==> src/rtl/program_sequencer_pkg.sv <==
// Shared processor package for the program sequencer.
// Contents: the sequencer state enum (RUN/HALT), the instruction size in
// bytes, the default interrupt vector and a small width helper.
package program_sequencer_pkg;

  typedef enum logic {
    RUN  = 1'b0,
    HALT = 1'b1
  } seq_state_t;

  localparam int unsigned INSTR_BYTES        = 2;
  localparam int unsigned DEFAULT_INT_VECTOR = 32'h0000_0010;

  // Width of an occupancy counter able to hold 0..depth inclusive.
  function automatic int unsigned count_width(input int unsigned depth);
    return $clog2(depth) + 1;
  endfunction

endpackage

==> src/rtl/program_sequencer_return_stack.sv <==
// return_stack: LIFO of return addresses for the program sequencer.
// Ports:
//   clk, reset      rising-edge clock, synchronous active-high reset
//   i_en            advance enable; all state holds when low
//   i_push          push i_push_data (ignored while full)
//   i_pop           drop the top entry (ignored while empty)
//   i_push_data     address to push
//   o_top           current top entry (valid when !o_empty)
//   o_count         number of valid entries, 0..DEPTH
//   o_full, o_empty combinational from o_count
// Push takes precedence if both are asserted; the sequencer never does that.
module return_stack
  import program_sequencer_pkg::*;
#(
  parameter int unsigned DEPTH = 4,
  parameter int unsigned WIDTH = 16,
  localparam int unsigned CW   = $clog2(DEPTH) + 1
) (
  input  logic             clk,
  input  logic             reset,
  input  logic             i_en,
  input  logic             i_push,
  input  logic             i_pop,
  input  logic [WIDTH-1:0] i_push_data,
  output logic [WIDTH-1:0] o_top,
  output logic [CW-1:0]    o_count,
  output logic             o_full,
  output logic             o_empty
);

  localparam int unsigned IW = $clog2(DEPTH);

  logic [WIDTH-1:0] r_mem [DEPTH];
  logic [CW-1:0]    r_count;
  logic [IW-1:0]    w_wr_idx;
  logic [IW-1:0]    w_top_idx;
  logic             w_do_push;
  logic             w_do_pop;

  assign o_full    = (r_count == CW'(DEPTH));
  assign o_empty   = (r_count == '0);
  assign o_count   = r_count;
  assign w_wr_idx  = r_count[IW-1:0];
  // count==DEPTH has zero low bits, so the wrap of -1 lands on DEPTH-1.
  assign w_top_idx = r_count[IW-1:0] - IW'(1);
  assign o_top     = r_mem[w_top_idx];

  assign w_do_push = i_en & i_push & ~o_full;
  assign w_do_pop  = i_en & i_pop & ~i_push & ~o_empty;

  always_ff @(posedge clk) begin
    if (reset)          r_count <= '0;
    else if (w_do_push) r_count <= r_count + CW'(1);
    else if (w_do_pop)  r_count <= r_count - CW'(1);
  end

  // Entries are not cleared on reset; a reset only abandons the write.
  always_ff @(posedge clk) begin
    if (!reset && w_do_push) r_mem[w_wr_idx] <= i_push_data;
  end

endmodule

==> src/rtl/program_sequencer.sv <==
// program_sequencer: next-PC selection with call/return stack and halt.
// Optional interrupt support compiled in with macro SEQ_INTERRUPT_EN.
// Ports:
//   clk, reset                 rising-edge clock, synchronous active-high reset
//   clk_en                     advance enable (reset acts regardless)
//   branch_taken/_immediate    relative branch, signed word offset
//   jump_taken/_link/_immediate relative jump, optional return-address push
//   return_cmd                 pop return address into pc
//   halt_cmd                   enter HALT, pc holds
//   int_trigger                interrupt request (ignored unless compiled in)
//   pc, halted                 program counter, HALT state indicator
//   stack_*                    stack occupancy and sticky error flags
// Priority in RUN: interrupt, halt, return, jump, branch, sequential.
module program_sequencer
  import program_sequencer_pkg::*;
#(
  parameter int unsigned PC_WIDTH     = 16,
  parameter int unsigned STACK_DEPTH  = 4,
  parameter int unsigned BR_IMM_WIDTH = 6,
  parameter int unsigned J_IMM_WIDTH  = 12,
  parameter int unsigned INT_VECTOR   = DEFAULT_INT_VECTOR
) (
  input  logic                           clk,
  input  logic                           reset,
  input  logic                           clk_en,
  input  logic                           branch_taken,
  input  logic [BR_IMM_WIDTH-1:0]        branch_immediate,
  input  logic                           jump_taken,
  input  logic                           jump_link,
  input  logic [J_IMM_WIDTH-1:0]         jump_immediate,
  input  logic                           return_cmd,
  input  logic                           halt_cmd,
  input  logic                           int_trigger,
  output logic [PC_WIDTH-1:0]            pc,
  output logic                           halted,
  output logic                           stack_empty,
  output logic                           stack_full,
  output logic [$clog2(STACK_DEPTH):0]   stack_count,
  output logic                           stack_overflow,
  output logic                           stack_underflow
);

  localparam logic [PC_WIDTH-1:0] INT_VEC = INT_VECTOR[PC_WIDTH-1:0];
  localparam int unsigned BR_PAD = PC_WIDTH - BR_IMM_WIDTH - 1;
  localparam int unsigned J_PAD  = PC_WIDTH - J_IMM_WIDTH - 1;

  seq_state_t          r_state, w_next_state;
  logic [PC_WIDTH-1:0] r_pc, w_next_pc;
  logic                r_ovf, r_unf;

  logic [PC_WIDTH-1:0] w_seq, w_br_off, w_j_off, w_br_tgt, w_j_tgt;
  logic [PC_WIDTH-1:0] w_push_data, w_stk_top;
  logic                w_push_req, w_pop_req, w_set_ovf, w_set_unf;
  logic                w_stk_full, w_stk_empty;
  logic                w_int;

`ifdef SEQ_INTERRUPT_EN
  assign w_int = int_trigger;
`else
  logic w_unused_int;
  assign w_unused_int = int_trigger;
  assign w_int        = 1'b0;
`endif

  // Offsets are in words: sign-extend and shift left by one.
  assign w_br_off = {{BR_PAD{branch_immediate[BR_IMM_WIDTH-1]}}, branch_immediate, 1'b0};
  assign w_j_off  = {{J_PAD{jump_immediate[J_IMM_WIDTH-1]}}, jump_immediate, 1'b0};
  assign w_seq    = r_pc + PC_WIDTH'(INSTR_BYTES);
  assign w_br_tgt = w_seq + w_br_off;
  assign w_j_tgt  = w_seq + w_j_off;

  always_comb begin
    w_next_state = r_state;
    w_next_pc    = r_pc;
    w_push_req   = 1'b0;
    w_push_data  = w_seq;
    w_pop_req    = 1'b0;
    w_set_unf    = 1'b0;
    unique case (r_state)
      RUN: begin
        if (w_int) begin
          w_push_req = 1'b1;
          w_next_pc  = INT_VEC;
        end else if (halt_cmd) begin
          w_next_state = HALT;
        end else if (return_cmd) begin
          if (w_stk_empty) begin
            w_set_unf = 1'b1;
            w_next_pc = w_seq;
          end else begin
            w_pop_req = 1'b1;
            w_next_pc = w_stk_top;
          end
        end else if (jump_taken) begin
          w_push_req = jump_link;
          w_next_pc  = w_j_tgt;
        end else if (branch_taken) begin
          w_next_pc = w_br_tgt;
        end else begin
          w_next_pc = w_seq;
        end
      end
      HALT: begin
        // Only an interrupt leaves HALT; it resumes at the halted pc.
        if (w_int) begin
          w_push_req   = 1'b1;
          w_push_data  = r_pc;
          w_next_pc    = INT_VEC;
          w_next_state = RUN;
        end
      end
      default: w_next_state = RUN;
    endcase
  end

  // A push into a full stack is dropped by the stack; the jump still happens.
  assign w_set_ovf = w_push_req & w_stk_full;

  always_ff @(posedge clk) begin
    if (reset) begin
      r_state <= RUN;
      r_pc    <= '0;
      r_ovf   <= 1'b0;
      r_unf   <= 1'b0;
    end else if (clk_en) begin
      r_state <= w_next_state;
      r_pc    <= w_next_pc;
      r_ovf   <= r_ovf | w_set_ovf;
      r_unf   <= r_unf | w_set_unf;
    end
  end

  return_stack #(
    .DEPTH (STACK_DEPTH),
    .WIDTH (PC_WIDTH)
  ) u_stack (
    .clk         (clk),
    .reset       (reset),
    .i_en        (clk_en),
    .i_push      (w_push_req),
    .i_pop       (w_pop_req),
    .i_push_data (w_push_data),
    .o_top       (w_stk_top),
    .o_count     (stack_count),
    .o_full      (w_stk_full),
    .o_empty     (w_stk_empty)
  );

  assign pc              = r_pc;
  assign halted          = (r_state == HALT);
  assign stack_full      = w_stk_full;
  assign stack_empty     = w_stk_empty;
  assign stack_overflow  = r_ovf;
  assign stack_underflow = r_unf;

endmodule

==> config.mk <==
export PLATFORM = asap7
export DESIGN_NAME = program_sequencer
export DESIGN_NICKNAME = d
export VERILOG_FILES = /design/src/rtl/program_sequencer_pkg.sv /design/src/rtl/program_sequencer_return_stack.sv /design/src/rtl/program_sequencer.sv
export SDC_FILE = /design/constraint.sdc
export NUM_CORES = 1
export LEC_CHECK = 0
export BUFFER_PORTS_ARGS = -buffer_cell BUFx2_ASAP7_75t_R
export CORE_ASPECT_RATIO = 1.2
export CORE_UTILIZATION = 62
export CORNER = TC
export CTS_CLUSTER_SIZE = 10
export DETAILED_ROUTE_END_ITERATION = 10
export PLACE_DENSITY = 0.83
export SLEW_MARGIN = 10
export SYNTH_ARGS = -nofsm -noshare
export SYNTH_HDL_FRONTEND = slang
export SYNTH_HIERARCHICAL = 1
export SYNTH_MINIMUM_KEEP_SIZE = 0
export SYNTH_SLANG_ARGS = --single-unit
==> constraint.sdc <==
# times in ps, capacitances in fF
create_clock -name clk -period 630 [get_ports clk]
set_input_delay 31.5 -clock clk [delete_from_list [all_inputs] [get_ports clk]]
set_output_delay 31.5 -clock clk [all_outputs]
set_load 2 [all_outputs]
==> results of run 1 <==
[layout make-up]
cell class	count	area share (%)
repair buffers	57	4.23
flip-flops and latches	86	25.1
multi-input cells	595	63.0
clock buffers	16	1.60
well taps	100	2.92
inverters	70	3.12
[routing by layer]
| metal | global-route usage [%] | vias to the layer above |
|---|---|---|
| M7 | 0 | - |
| M6 | 0 | 0 |
| M5 | 2.77 | 0 |
| M4 | 2.00 | 43 |
| M3 | 25.0 | 400 |
| M2 | 25.6 | 3946 |
| M1 | - | 2808 |
[metrics by stage]
stage	hold WS [ps]	std cells	setup WS [ps]
finish	3.93	924	56.4
global route	0.890	924	47.0
CTS	1.75	924	64.9
detailed placement	64.6	905	71.0
global placement	60.2	905	80.9
floorplan	26.2	802	96.0
[worst paths after layout]
| kind | cells past startpoint | from | endpoint |
|---|---|---|---|
| worst min register to register | 2 | u_stack/r_mem[1][9]$_DFFE_PP_ | u_stack/r_mem[1][9]$_DFFE_PP_ |
| worst max register to register | 14 | pc[1]$_SDFFE_PP0P_ | pc[10]$_SDFFE_PP0P_ |
| worst min-delay path | 3 | halt_cmd | halted$_SDFFE_PP0P_ |
| worst max-delay path | 14 | pc[1]$_SDFFE_PP0P_ | pc[10]$_SDFFE_PP0P_ |
[state kept, by name (all words and copies together), names as in the netlist]
| name | flops |
|---|---|
| u_stack/o_count | 3 |
| halted | 1 |
| u_stack/r_mem | 64 |
| stack_underflow | 1 |
| pc | 16 |
| stack_overflow | 1 |
[tightest hold or removal path, cell delays in order]
cell and delay, ps:
BUFx2_ASAP7_75t_R 16, AO21x1_ASAP7_75t_R 19, AND2x2_ASAP7_75t_R 18
[synth_stat cells, types with 13 or more instances]
| cell type | instances | area (sq um) |
|---|---|---|
| OR2x2_ASAP7_75t_R | 32 | 2.80 |
| XNOR2x2_ASAP7_75t_R | 35 | 5.61 |
| OR4x1_ASAP7_75t_R | 13 | 1.33 |
| INVx1_ASAP7_75t_R | 66 | 2.89 |
| BUFx2_ASAP7_75t_R | 34 | 2.48 |
| AND3x1_ASAP7_75t_R | 30 | 2.62 |
| NAND2x1_ASAP7_75t_R | 73 | 6.39 |
| NOR2x1_ASAP7_75t_R | 40 | 3.50 |
| AOI21x1_ASAP7_75t_R | 13 | 1.52 |
| AND2x2_ASAP7_75t_R | 30 | 2.62 |
| OA211x2_ASAP7_75t_R | 39 | 4.55 |
| OA21x2_ASAP7_75t_R | 59 | 6.02 |
| OAI21x1_ASAP7_75t_R | 31 | 3.62 |
| DFFHQNx1_ASAP7_75t_R | 86 | 25.1 |
| OR3x1_ASAP7_75t_R | 28 | 2.45 |
| AO21x1_ASAP7_75t_R | 86 | 7.52 |
[cell families (layout without fill, tap and decap cells)]
group | after synthesis | count (layout) | share of synthesized area [%]
compound gates | 268 | 268 | 30.6
xor+xnor | 44 | 44 | 7.42
fa+ha+maj | 7 | 7 | 1.27
buf+inv | 121 | 143 | 7.76
flops | 86 | 86 | 26.3
simple gates | 276 | 276 | 26.7
[what timing repair did]
action                    in CTS  in global routing
setup buffers                  0                  0
hold buffers                   3                  0
hold endpoints to repair       3                  0
[power by group]
part	switching, mW	leakage (nW)	total [mW]	internal, mW
clock network	0.0520	1.86	0.0949	0.0430
logic	0.0557	72.9	0.117	0.0614
registers	0.0107	18.8	0.188	0.177
==> run_summary.xml, run 1 <==
<?xml version="1.0" encoding="UTF-8"?>
<metrics>
  <group name="floorplan">
    <metric name="floorplan.die.width" unit="um">13.3</metric>
    <metric name="core" unit="sq um">152</metric>
    <metric name="io_pins" unit="">51</metric>
    <metric name="initial_utilization" unit="%">62.7</metric>
    <metric name="vertical_extent_of_the_die" unit="um">15.6</metric>
    <metric name="floorplan.die_area" unit="sq um">208</metric>
    <metric name="rows" unit="">50</metric>
  </group>
  <group name="final_layout">
    <metric name="antennaDiodeCount" unit="">0</metric>
    <metric name="finalNetCount" unit="">850</metric>
    <metric name="layout.cells.most_common_list" unit="">86 x AO21x1_ASAP7_75t_R, 85 x DFFHQNx1_ASAP7_75t_R, 73 x NAND2x1_ASAP7_75t_R, 66 x INVx1_ASAP7_75t_R, 59 x OA21x2_ASAP7_75t_R</metric>
    <metric name="post_route_cells_drive_above_1_share" unit="%">36.8</metric>
    <metric name="fin_area" unit="sq um">99.9</metric>
    <metric name="syn_to_final_growth" unit="%">4.69</metric>
    <metric name="seqCellArea" unit="sq um">25.1</metric>
    <metric name="footprint_of_the_multi_input_gates" unit="sq um">63.0</metric>
    <metric name="mostFrequentLayoutCell" unit="">AO21x1_ASAP7_75t_R</metric>
    <metric name="final_util" unit="%">65.6</metric>
    <metric name="final.fill_count" unit="">829</metric>
  </group>
  <group name="clock_network">
    <metric name="ctsRootBufferMaster" unit="">BUFx4_ASAP7_75t_R</metric>
    <metric name="path_clk_slew" unit="ps">26</metric>
    <metric name="cts.repair.resized" unit="">0</metric>
    <metric name="htreeDepth" unit="">3</metric>
    <metric name="clk-insertion-delay-late" unit="ps">65</metric>
    <metric name="cts_inserted_buffers" unit="">9</metric>
    <metric name="clock_tree_from_tritoncts" unit="">done</metric>
    <metric name="clk_path_buf_depth" unit="">2</metric>
    <metric name="clock-sinks" unit="">86</metric>
  </group>
  <group name="global_routing">
    <metric name="groute.usage.overall" unit="%">11.5</metric>
    <metric name="gr-total-overflow" unit="">0</metric>
    <metric name="vias_in_the_first_global_route" unit="">6766</metric>
    <metric name="grt_pass1_wl" unit="mm">3.15</metric>
    <metric name="grt_start_max_net_pins" unit="">51</metric>
  </group>
  <group name="yosys">
    <metric name="gate_count_after_technology_mapping" unit="">802</metric>
    <metric name="ys_async_sr_fraction" unit="%">0</metric>
    <metric name="synthesis.nets" unit="">833</metric>
    <metric name="top_flip_flop_cell_by_instance_count_after_synthesis" unit="">DFFHQNx1_ASAP7_75t_R</metric>
    <metric name="seq_area_frac_synth" unit="%">26.3</metric>
    <metric name="mean_post_synth_cell_area" unit="sq um">0.119</metric>
    <metric name="yosys_warn_count" unit="">33</metric>
    <metric name="total_standard_cell_area_after_synthesis" unit="sq um">95.5</metric>
    <metric name="synth.ff_latch_count" unit="">86</metric>
    <metric name="synth_cell_types" unit="">40</metric>
  </group>
  <group name="drt">
    <metric name="route.m4.wl" unit="um">179</metric>
    <metric name="finalWirelength" unit="mm">1.95</metric>
    <metric name="detail_route.wl_per_cell" unit="um">2.10</metric>
    <metric name="first_pass_iters" unit="">4</metric>
    <metric name="m3_length" unit="mm">1.02</metric>
    <metric name="post-route-drc-count" unit="">0</metric>
    <metric name="topRoutingLayerUsed" unit="">M5</metric>
    <metric name="num_vias" unit="">7197</metric>
    <metric name="postRouteAntennaNets" unit="">0</metric>
    <metric name="drt_iter0_drc" unit="">214</metric>
    <metric name="via_to_cell_ratio" unit="">7.79</metric>
    <metric name="routedLengthm2" unit="um">696</metric>
  </group>
  <group name="sta">
    <metric name="timing.final.hold_violations" unit="">0</metric>
    <metric name="fin_skew" unit="ps">4.56</metric>
    <metric name="setup_tns" unit="ps">0</metric>
    <metric name="timing.fmax" unit="MHz">1740</metric>
    <metric name="timing.final.max_slew_violations" unit="">0</metric>
    <metric name="unrepaired_setup_endpoints_after_global_routing" unit="">false</metric>
    <metric name="worst_margin_slew" unit="ps">162</metric>
    <metric name="max-slew-margin-rel" unit="%">49.5</metric>
    <metric name="final.period_utilization" unit="%">91.0</metric>
    <metric name="total_of_endpoints_with_negative_setup_slack_in_the_final_report" unit="">0</metric>
    <metric name="final_period_demand_of_the_worst_path" unit="ps">574</metric>
  </group>
  <group name="setup_path">
    <metric name="worstSetupStartpointType" unit="">flip-flop</metric>
    <metric name="cp_slowest_stage_delay" unit="ps">74</metric>
    <metric name="cp_slowest_cell" unit="">DFFHQNx1_ASAP7_75t_R</metric>
    <metric name="buffer_and_inverter_count_on_the_worst_path" unit="">2</metric>
    <metric name="critPathRequiredTime" unit="ps">690</metric>
    <metric name="path_cells" unit="">OR3x1, NAND2x1, INVx1, FAx1, INVx1, OR3x1, AND3x1, OA31x2, OA31x2, NAND2x1, AO21x1, XOR2x2, AO221x1, OA211x2</metric>
    <metric name="type_of_destination_of_the_critical_path" unit="">flip-flop</metric>
    <metric name="worst-endpoint-arrival" unit="ps">634</metric>
    <metric name="reg2reg_slack" unit="ps">56</metric>
    <metric name="timing.setup.critical_path_class" unit="">flip-flop to flip-flop</metric>
    <metric name="crit_fanout" unit="">8</metric>
    <metric name="crit_family" unit="">simple AND/OR/NAND/NOR gates</metric>
  </group>
  <group name="pwr">
    <metric name="power_density" unit="nW/um^2">4000</metric>
    <metric name="total_power" unit="mW">0.400</metric>
    <metric name="leakagePower" unit="nW">93.6</metric>
    <metric name="vdd_drop_max" unit="V">0.00205</metric>
  </group>
  <group name="place">
    <metric name="place.port_buffers" unit="">49</metric>
    <metric name="post-dp-hpwl" unit="mm">1.42</metric>
    <metric name="gp_routability_congestion" unit="">0.562</metric>
    <metric name="detailed_place.area" unit="sq um">98.1</metric>
  </group>
  <group name="flow_run">
    <metric name="drv.max_cap_violation_count" unit="">0</metric>
  </group>
  <group name="outcome">
    <metric name="outcome" unit="">finished, final reports clean</metric>
  </group>
  <group name="worst_hold_path">
    <metric name="class_of_the_most_critical_hold_timing_path" unit="">primary input to flip-flop</metric>
  </group>
</metrics>
Power figures use the tool's default switching activity.
==> inputs of run 2 (changes only) <==
--- a/config.mk
+++ b/config.mk
@@ -6,11 +6,11 @@
 export NUM_CORES = 1
 export LEC_CHECK = 0
 export BUFFER_PORTS_ARGS = -buffer_cell BUFx2_ASAP7_75t_R
-export CORE_ASPECT_RATIO = 1.2
 export CORE_UTILIZATION = 62
 export CORNER = TC
 export CTS_CLUSTER_SIZE = 10
 export DETAILED_ROUTE_END_ITERATION = 10
+export GPL_TIMING_DRIVEN = 0
 export PLACE_DENSITY = 0.83
 export SLEW_MARGIN = 10
 export SYNTH_ARGS = -nofsm -noshare
==> constraint.sdc (replaced) <==
# times in ps, capacitances in fF
create_clock -name clk -period 615 [get_ports clk]
set_input_delay 30.75 -clock clk [delete_from_list [all_inputs] [get_ports clk]]
set_output_delay 30.75 -clock clk [all_outputs]
set_load 2 [all_outputs]
==> run_summary.xml, run 2 (same netlist as run 1, synthesis figures left out) <==
<?xml version="1.0" encoding="UTF-8"?>
<metrics>
  <group name="sta">
    <metric name="worst_margin_slew" unit="ps">108</metric>
    <metric name="final_period_demand_of_the_worst_path" unit="ps">588</metric>
    <metric name="setup_tns" unit="ps">0</metric>
    <metric name="timing.final.hold_violations" unit="">0</metric>
    <metric name="total_of_endpoints_with_negative_setup_slack_in_the_final_report" unit="">0</metric>
    <metric name="timing.final.max_slew_violations" unit="">0</metric>
    <metric name="fin_skew" unit="ps">5.28</metric>
    <metric name="unrepaired_setup_endpoints_after_global_routing" unit="">false</metric>
    <metric name="max-slew-margin-rel" unit="%">66.3</metric>
    <metric name="final.period_utilization" unit="%">95.5</metric>
    <metric name="timing.fmax" unit="MHz">1700</metric>
    <metric name="final_critical_path_setup_slack" unit="ps">27.5</metric>
  </group>
  <group name="global_routing">
    <metric name="groute.usage.overall" unit="%">12.7</metric>
    <metric name="grt_pass1_wl" unit="mm">3.44</metric>
    <metric name="gr-total-overflow" unit="">0</metric>
    <metric name="vias_in_the_first_global_route" unit="">7053</metric>
    <metric name="grt_start_max_net_pins" unit="">16</metric>
  </group>
  <group name="place">
    <metric name="gp_routability_congestion" unit="">0.602</metric>
    <metric name="place_worst_setup_slack" unit="ps">37.3</metric>
    <metric name="place.port_buffers" unit="">44</metric>
    <metric name="post-dp-hpwl" unit="mm">1.65</metric>
  </group>
  <group name="floorplan">
    <metric name="core" unit="sq um">150</metric>
    <metric name="floorplan.die.width" unit="um">14.4</metric>
    <metric name="rows" unit="">45</metric>
    <metric name="floorplan.die_area" unit="sq um">208</metric>
    <metric name="initial_utilization" unit="%">63.5</metric>
    <metric name="io_pins" unit="">51</metric>
    <metric name="vertical_extent_of_the_die" unit="um">14.4</metric>
  </group>
  <group name="final_layout">
    <metric name="layout.cells.most_common_list" unit="">86 x AO21x1_ASAP7_75t_R, 86 x DFFHQNx1_ASAP7_75t_R, 83 x BUFx2_ASAP7_75t_R, 73 x NAND2x1_ASAP7_75t_R, 66 x INVx1_ASAP7_75t_R</metric>
    <metric name="final.fill_count" unit="">787</metric>
    <metric name="largest_register_ffs" unit="">64</metric>
    <metric name="post_route_cells_drive_above_1_share" unit="%">39.8</metric>
    <metric name="antennaDiodeCount" unit="">0</metric>
    <metric name="finalNetCount" unit="">893</metric>
    <metric name="syn_to_final_growth" unit="%">8.68</metric>
    <metric name="regMostFlops" unit="">u_stack/r_mem</metric>
  </group>
  <group name="setup_path">
    <metric name="worst-r2r-cell-count" unit="">16</metric>
    <metric name="critPathRequiredTime" unit="ps">680</metric>
    <metric name="crit_fanout" unit="">9</metric>
    <metric name="worst-endpoint-arrival" unit="ps">653</metric>
    <metric name="type_of_destination_of_the_critical_path" unit="">flip-flop</metric>
    <metric name="timing.setup.critical_path_class" unit="">flip-flop to flip-flop</metric>
    <metric name="worstSetupStartpointType" unit="">flip-flop</metric>
  </group>
  <group name="drt">
    <metric name="num_vias" unit="">7772</metric>
    <metric name="finalWirelength" unit="mm">2.17</metric>
    <metric name="post-route-drc-count" unit="">0</metric>
    <metric name="routedLengthm2" unit="um">782</metric>
    <metric name="first_pass_iters" unit="">4</metric>
    <metric name="route.m4.wl" unit="um">255</metric>
    <metric name="m3_length" unit="mm">1.09</metric>
    <metric name="drt_iter0_drc" unit="">227</metric>
    <metric name="detail_route.wl_per_cell" unit="um">2.27</metric>
    <metric name="via_to_cell_ratio" unit="">8.12</metric>
    <metric name="postRouteAntennaNets" unit="">0</metric>
  </group>
  <group name="clock_network">
    <metric name="clock-sinks" unit="">86</metric>
    <metric name="clk_path_buf_depth" unit="">2</metric>
    <metric name="path_clk_slew" unit="ps">27</metric>
    <metric name="cts_inserted_buffers" unit="">9</metric>
    <metric name="ctsRootBufferMaster" unit="">BUFx4_ASAP7_75t_R</metric>
    <metric name="clk-insertion-delay-late" unit="ps">68</metric>
    <metric name="cts.repair.resized" unit="">0</metric>
    <metric name="clock_tree_from_tritoncts" unit="">done</metric>
    <metric name="htreeDepth" unit="">3</metric>
  </group>
  <group name="worst_hold_path">
    <metric name="class_of_the_most_critical_hold_timing_path" unit="">primary input to flip-flop</metric>
    <metric name="min_path_cells" unit="">3</metric>
  </group>
  <group name="flow_run">
    <metric name="drv.max_cap_violation_count" unit="">0</metric>
  </group>
  <group name="pwr">
    <metric name="power_density" unit="nW/um^2">4200</metric>
    <metric name="leakagePower" unit="nW">101</metric>
    <metric name="vdd_drop_max" unit="V">0.00232</metric>
  </group>
  <group name="outcome">
    <metric name="outcome" unit="">finished, final reports clean</metric>
  </group>
</metrics>
[run 2: cell count changes in the layout (fill, tap and decap cells not counted), moves of 2 or more]
cell                previous run  this run
BUFx2_ASAP7_75t_R             57        83
BUFx3_ASAP7_75t_R              5        11
BUFx6f_ASAP7_75t_R             0         5
INVx6_ASAP7_75t_R              0         2
[run 2: path summary, 6_finish.rpt]
check / from / end / slack, ps
worst min-delay path: reset / pc[1]$_SDFFE_PP0P_ / 14
worst max register to register: pc[1]$_SDFFE_PP0P_ / pc[10]$_SDFFE_PP0P_ / 27
worst min register to register: u_stack/r_mem[1][2]$_DFFE_PP_ / u_stack/r_mem[1][2]$_DFFE_PP_ / 64
worst max-delay path: pc[1]$_SDFFE_PP0P_ / pc[10]$_SDFFE_PP0P_ / 27
[run 2: critical path, stage by stage, from the launching register on]
cell,delay [ps]
DFFHQNx1_ASAP7_75t_R,74
BUFx6f_ASAP7_75t_R,33
OR3x1_ASAP7_75t_R,28
BUFx2_ASAP7_75t_R,31
NAND2x1_ASAP7_75t_R,34
INVx1_ASAP7_75t_R,40
FAx1_ASAP7_75t_R,60
INVx1_ASAP7_75t_R,36
OR3x1_ASAP7_75t_R,36
AND3x1_ASAP7_75t_R,20
OA31x2_ASAP7_75t_R,28
OA31x2_ASAP7_75t_R,26
NAND2x1_ASAP7_75t_R,21
AO21x1_ASAP7_75t_R,23
XOR2x2_ASAP7_75t_R,28
AO221x1_ASAP7_75t_R,30
OA211x2_ASAP7_75t_R,35
[run 2: area by class of cell]
class	instances	area (sq um)	area share (%)
Sequential cell	86	25.1	24.2
Tap cell	90	2.62	2.53
Timing Repair Buffer	49	3.57	3.44
Inverter	70	3.12	3.01
Multi-Input combinational cell	595	63.0	60.7
Buffer	51	4.29	4.13
Clock buffer	12	1.68	1.62
Clock inverter	4	0.408	0.394
[run 2: repair_timing]
item                                    in CTS  in global routing
setup buffers                                0                  0
endpoints found under the setup margin       0                  0
endpoints found under the hold margin        4                  1
hold buffers                                 4                  1
[run 2: stage by stage]
stage	cell area, sq um	utilization, %	power, mW	hold WS, ps	instances
floorplan	95.5	-	0.302	25.5	802
CTS	104	69.0	0.434	0.258	956
global route	104	69.0	0.446	11.1	957
global placement	101	67.4	0.319	64.0	936
detailed placement	101	67.4	0.321	64.3	936
finish	104	69.0	0.436	13.8	957
[run 2: per-layer routing]
layer	up-vias	global-route usage, %	share of wire (%)
M6	0	0	0.14
M5	2	1.80	1.9
M1	2896	-	-
M3	610	26.6	50
M7	-	0	0
M4	55	3.15	12
M2	4209	29.9	36
[run 2: where the power goes]
group | leakage [nW] | internal (mW) | switching, mW
Sequential | 18.7 | 0.181 | 0.0103
Combinational | 79.8 | 0.0648 | 0.0594
Clock | 2.75 | 0.0563 | 0.0636
Total | 101 | 0.302 | 0.133
==> inputs of run 3 (changes only) <==
--- a/config.mk
+++ b/config.mk
@@ -6,12 +6,12 @@
 export NUM_CORES = 1
 export LEC_CHECK = 0
 export BUFFER_PORTS_ARGS = -buffer_cell BUFx2_ASAP7_75t_R
-export CORE_UTILIZATION = 62
+export CORE_UTILIZATION = 50
 export CORNER = TC
 export CTS_CLUSTER_SIZE = 10
 export DETAILED_ROUTE_END_ITERATION = 10
 export GPL_TIMING_DRIVEN = 0
-export PLACE_DENSITY = 0.83
+export PLACE_DENSITY = 0.7
 export SLEW_MARGIN = 10
 export SYNTH_ARGS = -nofsm -noshare
 export SYNTH_HDL_FRONTEND = slang
==> run_summary.xml, run 3 (same netlist as run 1, synthesis figures left out) <==
<?xml version="1.0" encoding="UTF-8"?>
<metrics>
  <group name="global_routing">
    <metric name="gr-total-overflow" unit="">0</metric>
    <metric name="vias_in_the_first_global_route" unit="">6919</metric>
    <metric name="grt_start_max_net_pins" unit="">17</metric>
    <metric name="grt_pass1_wl" unit="mm">3.46</metric>
    <metric name="groute.usage.overall" unit="%">10.8</metric>
  </group>
  <group name="final_layout">
    <metric name="finalNetCount" unit="">893</metric>
    <metric name="final_util" unit="%">56.2</metric>
    <metric name="fin_area" unit="sq um">104</metric>
    <metric name="largest_register_ffs" unit="">64</metric>
    <metric name="post_route_cells_drive_above_1_share" unit="%">39.8</metric>
    <metric name="layout.cells.most_common_list" unit="">86 x AO21x1_ASAP7_75t_R, 86 x DFFHQNx1_ASAP7_75t_R, 83 x BUFx2_ASAP7_75t_R, 73 x NAND2x1_ASAP7_75t_R, 66 x INVx1_ASAP7_75t_R</metric>
    <metric name="regMostFlops" unit="">u_stack/r_mem</metric>
    <metric name="antennaDiodeCount" unit="">0</metric>
    <metric name="syn_to_final_growth" unit="%">9.45</metric>
  </group>
  <group name="outcome">
    <metric name="outcome" unit="">finished, final reports clean</metric>
  </group>
  <group name="pwr">
    <metric name="p_seq_share" unit="%">42.9</metric>
    <metric name="power_density" unit="nW/um^2">4270</metric>
    <metric name="power_switching_share" unit="%">30.5</metric>
    <metric name="clockPowerShare" unit="%">29.4</metric>
    <metric name="total_switching_power" unit="mW">0.136</metric>
    <metric name="combPwrFrac" unit="%">27.7</metric>
    <metric name="vdd_drop_max" unit="V">0.00157</metric>
    <metric name="p_int" unit="mW">0.310</metric>
    <metric name="leakagePower" unit="nW">102</metric>
  </group>
  <group name="floorplan">
    <metric name="floorplan.die_area" unit="sq um">250</metric>
    <metric name="floorplan.die.width" unit="um">15.8</metric>
    <metric name="rows" unit="">50</metric>
    <metric name="io_pins" unit="">51</metric>
    <metric name="initial_utilization" unit="%">51.3</metric>
    <metric name="vertical_extent_of_the_die" unit="um">15.8</metric>
    <metric name="core" unit="sq um">186</metric>
  </group>
  <group name="drt">
    <metric name="route.m4.wl" unit="um">233</metric>
    <metric name="routedLengthm2" unit="um">856</metric>
    <metric name="num_vias" unit="">7590</metric>
    <metric name="m3_length" unit="mm">1.10</metric>
    <metric name="first_pass_iters" unit="">4</metric>
    <metric name="detail_route.wl_per_cell" unit="um">2.31</metric>
    <metric name="post-route-drc-count" unit="">0</metric>
    <metric name="finalWirelength" unit="mm">2.24</metric>
    <metric name="drt_iter0_drc" unit="">128</metric>
    <metric name="postRouteAntennaNets" unit="">0</metric>
    <metric name="via_to_cell_ratio" unit="">7.85</metric>
  </group>
  <group name="setup_path">
    <metric name="worst-endpoint-arrival" unit="ps">649</metric>
    <metric name="type_of_destination_of_the_critical_path" unit="">flip-flop</metric>
    <metric name="timing.setup.critical_path_class" unit="">flip-flop to flip-flop</metric>
    <metric name="cp_slowest_stage_delay" unit="ps">73</metric>
    <metric name="crit_fanout" unit="">9</metric>
    <metric name="worstSetupStartpointType" unit="">flip-flop</metric>
    <metric name="critPathRequiredTime" unit="ps">679</metric>
    <metric name="path_cells" unit="">BUFx6f, OR3x1, BUFx2, NAND2x1, INVx1, FAx1, INVx1, OR3x1, AND3x1, OA31x2, OA31x2, NAND2x1, AO21x1, XOR2x2, AO221x1, OA211x2</metric>
    <metric name="cp_slowest_cell" unit="">DFFHQNx1_ASAP7_75t_R</metric>
  </group>
  <group name="sta">
    <metric name="setup_tns" unit="ps">0</metric>
    <metric name="timing.fmax" unit="MHz">1710</metric>
    <metric name="timing.final.max_slew_violations" unit="">0</metric>
    <metric name="total_of_endpoints_with_negative_setup_slack_in_the_final_report" unit="">0</metric>
    <metric name="final.period_utilization" unit="%">95.0</metric>
    <metric name="unrepaired_setup_endpoints_after_global_routing" unit="">false</metric>
    <metric name="final_period_demand_of_the_worst_path" unit="ps">584</metric>
    <metric name="worst_margin_slew" unit="ps">110</metric>
    <metric name="max-slew-margin-rel" unit="%">65.7</metric>
    <metric name="fin_skew" unit="ps">5.00</metric>
    <metric name="timing.final.hold_violations" unit="">0</metric>
  </group>
  <group name="clock_network">
    <metric name="htreeDepth" unit="">3</metric>
    <metric name="clock-sinks" unit="">86</metric>
    <metric name="path_clk_slew" unit="ps">30</metric>
    <metric name="post-cts-setup-buffer-count" unit="">0</metric>
    <metric name="cts_inserted_buffers" unit="">9</metric>
    <metric name="ctsRootBufferMaster" unit="">BUFx4_ASAP7_75t_R</metric>
    <metric name="clock_tree_from_tritoncts" unit="">done</metric>
    <metric name="clk-insertion-delay-late" unit="ps">67</metric>
    <metric name="clk_path_buf_depth" unit="">2</metric>
  </group>
  <group name="worst_hold_path">
    <metric name="class_of_the_most_critical_hold_timing_path" unit="">primary input to flip-flop</metric>
  </group>
  <group name="place">
    <metric name="place.port_buffers" unit="">44</metric>
    <metric name="gp_routability_congestion" unit="">0.598</metric>
    <metric name="detailed_place.area" unit="sq um">102</metric>
    <metric name="post-dp-hpwl" unit="mm">1.71</metric>
  </group>
  <group name="flow_run">
    <metric name="drv.max_cap_violation_count" unit="">0</metric>
  </group>
</metrics>
[run 3: path summary, 6_finish.rpt]
check | endpoint | from | cells after the start | slack, ps
hold / removal | pc[1]$_SDFFE_PP0P_ | reset | 3 | 11
setup reg to reg | pc[10]$_SDFFE_PP0P_ | pc[1]$_SDFFE_PP0P_ | 16 | 31
setup / recovery | pc[10]$_SDFFE_PP0P_ | pc[1]$_SDFFE_PP0P_ | 16 | 31
hold reg to reg | u_stack/r_mem[1][2]$_DFFE_PP_ | u_stack/r_mem[1][2]$_DFFE_PP_ | 2 | 63
[run 3: layout make-up]
type / count / area (sq um)
tap: 100 / 2.92
buffer: 51 / 4.29
clock inverter: 5 / 0.744
multi-input combinational: 595 / 63.0
sequential: 86 / 25.1
timing repair buffer: 49 / 3.57
fill: 997 / 81.4
clock buffer: 11 / 1.79
inverter: 70 / 3.12
[run 3: through the flow]
| step | setup slack [ps] | hold WS (ps) | instances | power [mW] |
|---|---|---|---|---|
| final | 30.9 | 11.5 | 967 | 0.446 |
| after floorplan | 81.0 | 25.5 | 802 | 0.302 |
| after global routing | 5.46 | 9.42 | 967 | 0.458 |
| after CTS | 28.9 | 9.61 | 967 | 0.446 |
| after global placement | 37.5 | 64.3 | 946 | 0.319 |
| after detailed placement | 34.6 | 63.9 | 946 | 0.321 |
[run 3: layer usage]
layer,part of all wire (%),GRT usage (%),vias to the layer above
M7,0,0,-
M6,0,0,0
M5,2.1,1.69,0
M4,10,2.72,50
M3,49,22.2,522
M2,38,25.8,4122
M1,-,-,2896
[run 3: what timing repair did]
action / CTS / global route
hold buffers: 5 / 0
resized for setup: 0 / 0
hold endpoints to repair: 5 / 0
[run 3: worst max-delay path, delay by kind of cell, from the launching register on]
| family | cells | cell delay [ps] |
|---|---|---|
| compound gates | 5 | 143 |
| buf+inv | 4 | 136 |
| flops | 1 | 73 |
| fa+ha+maj | 1 | 60 |
| xor+xnor | 1 | 27 |
| simple gates | 5 | 137 |
[run 3: power by group through the flow]
stage               Sequential (mW)  Clock [mW]  Combinational [mW]
CTS                           0.192       0.132               0.123
global route                  0.192       0.137               0.129
finish                        0.192       0.131               0.124
detailed placement            0.199           0               0.122
global placement              0.198           0               0.121
floorplan                     0.197           0               0.105
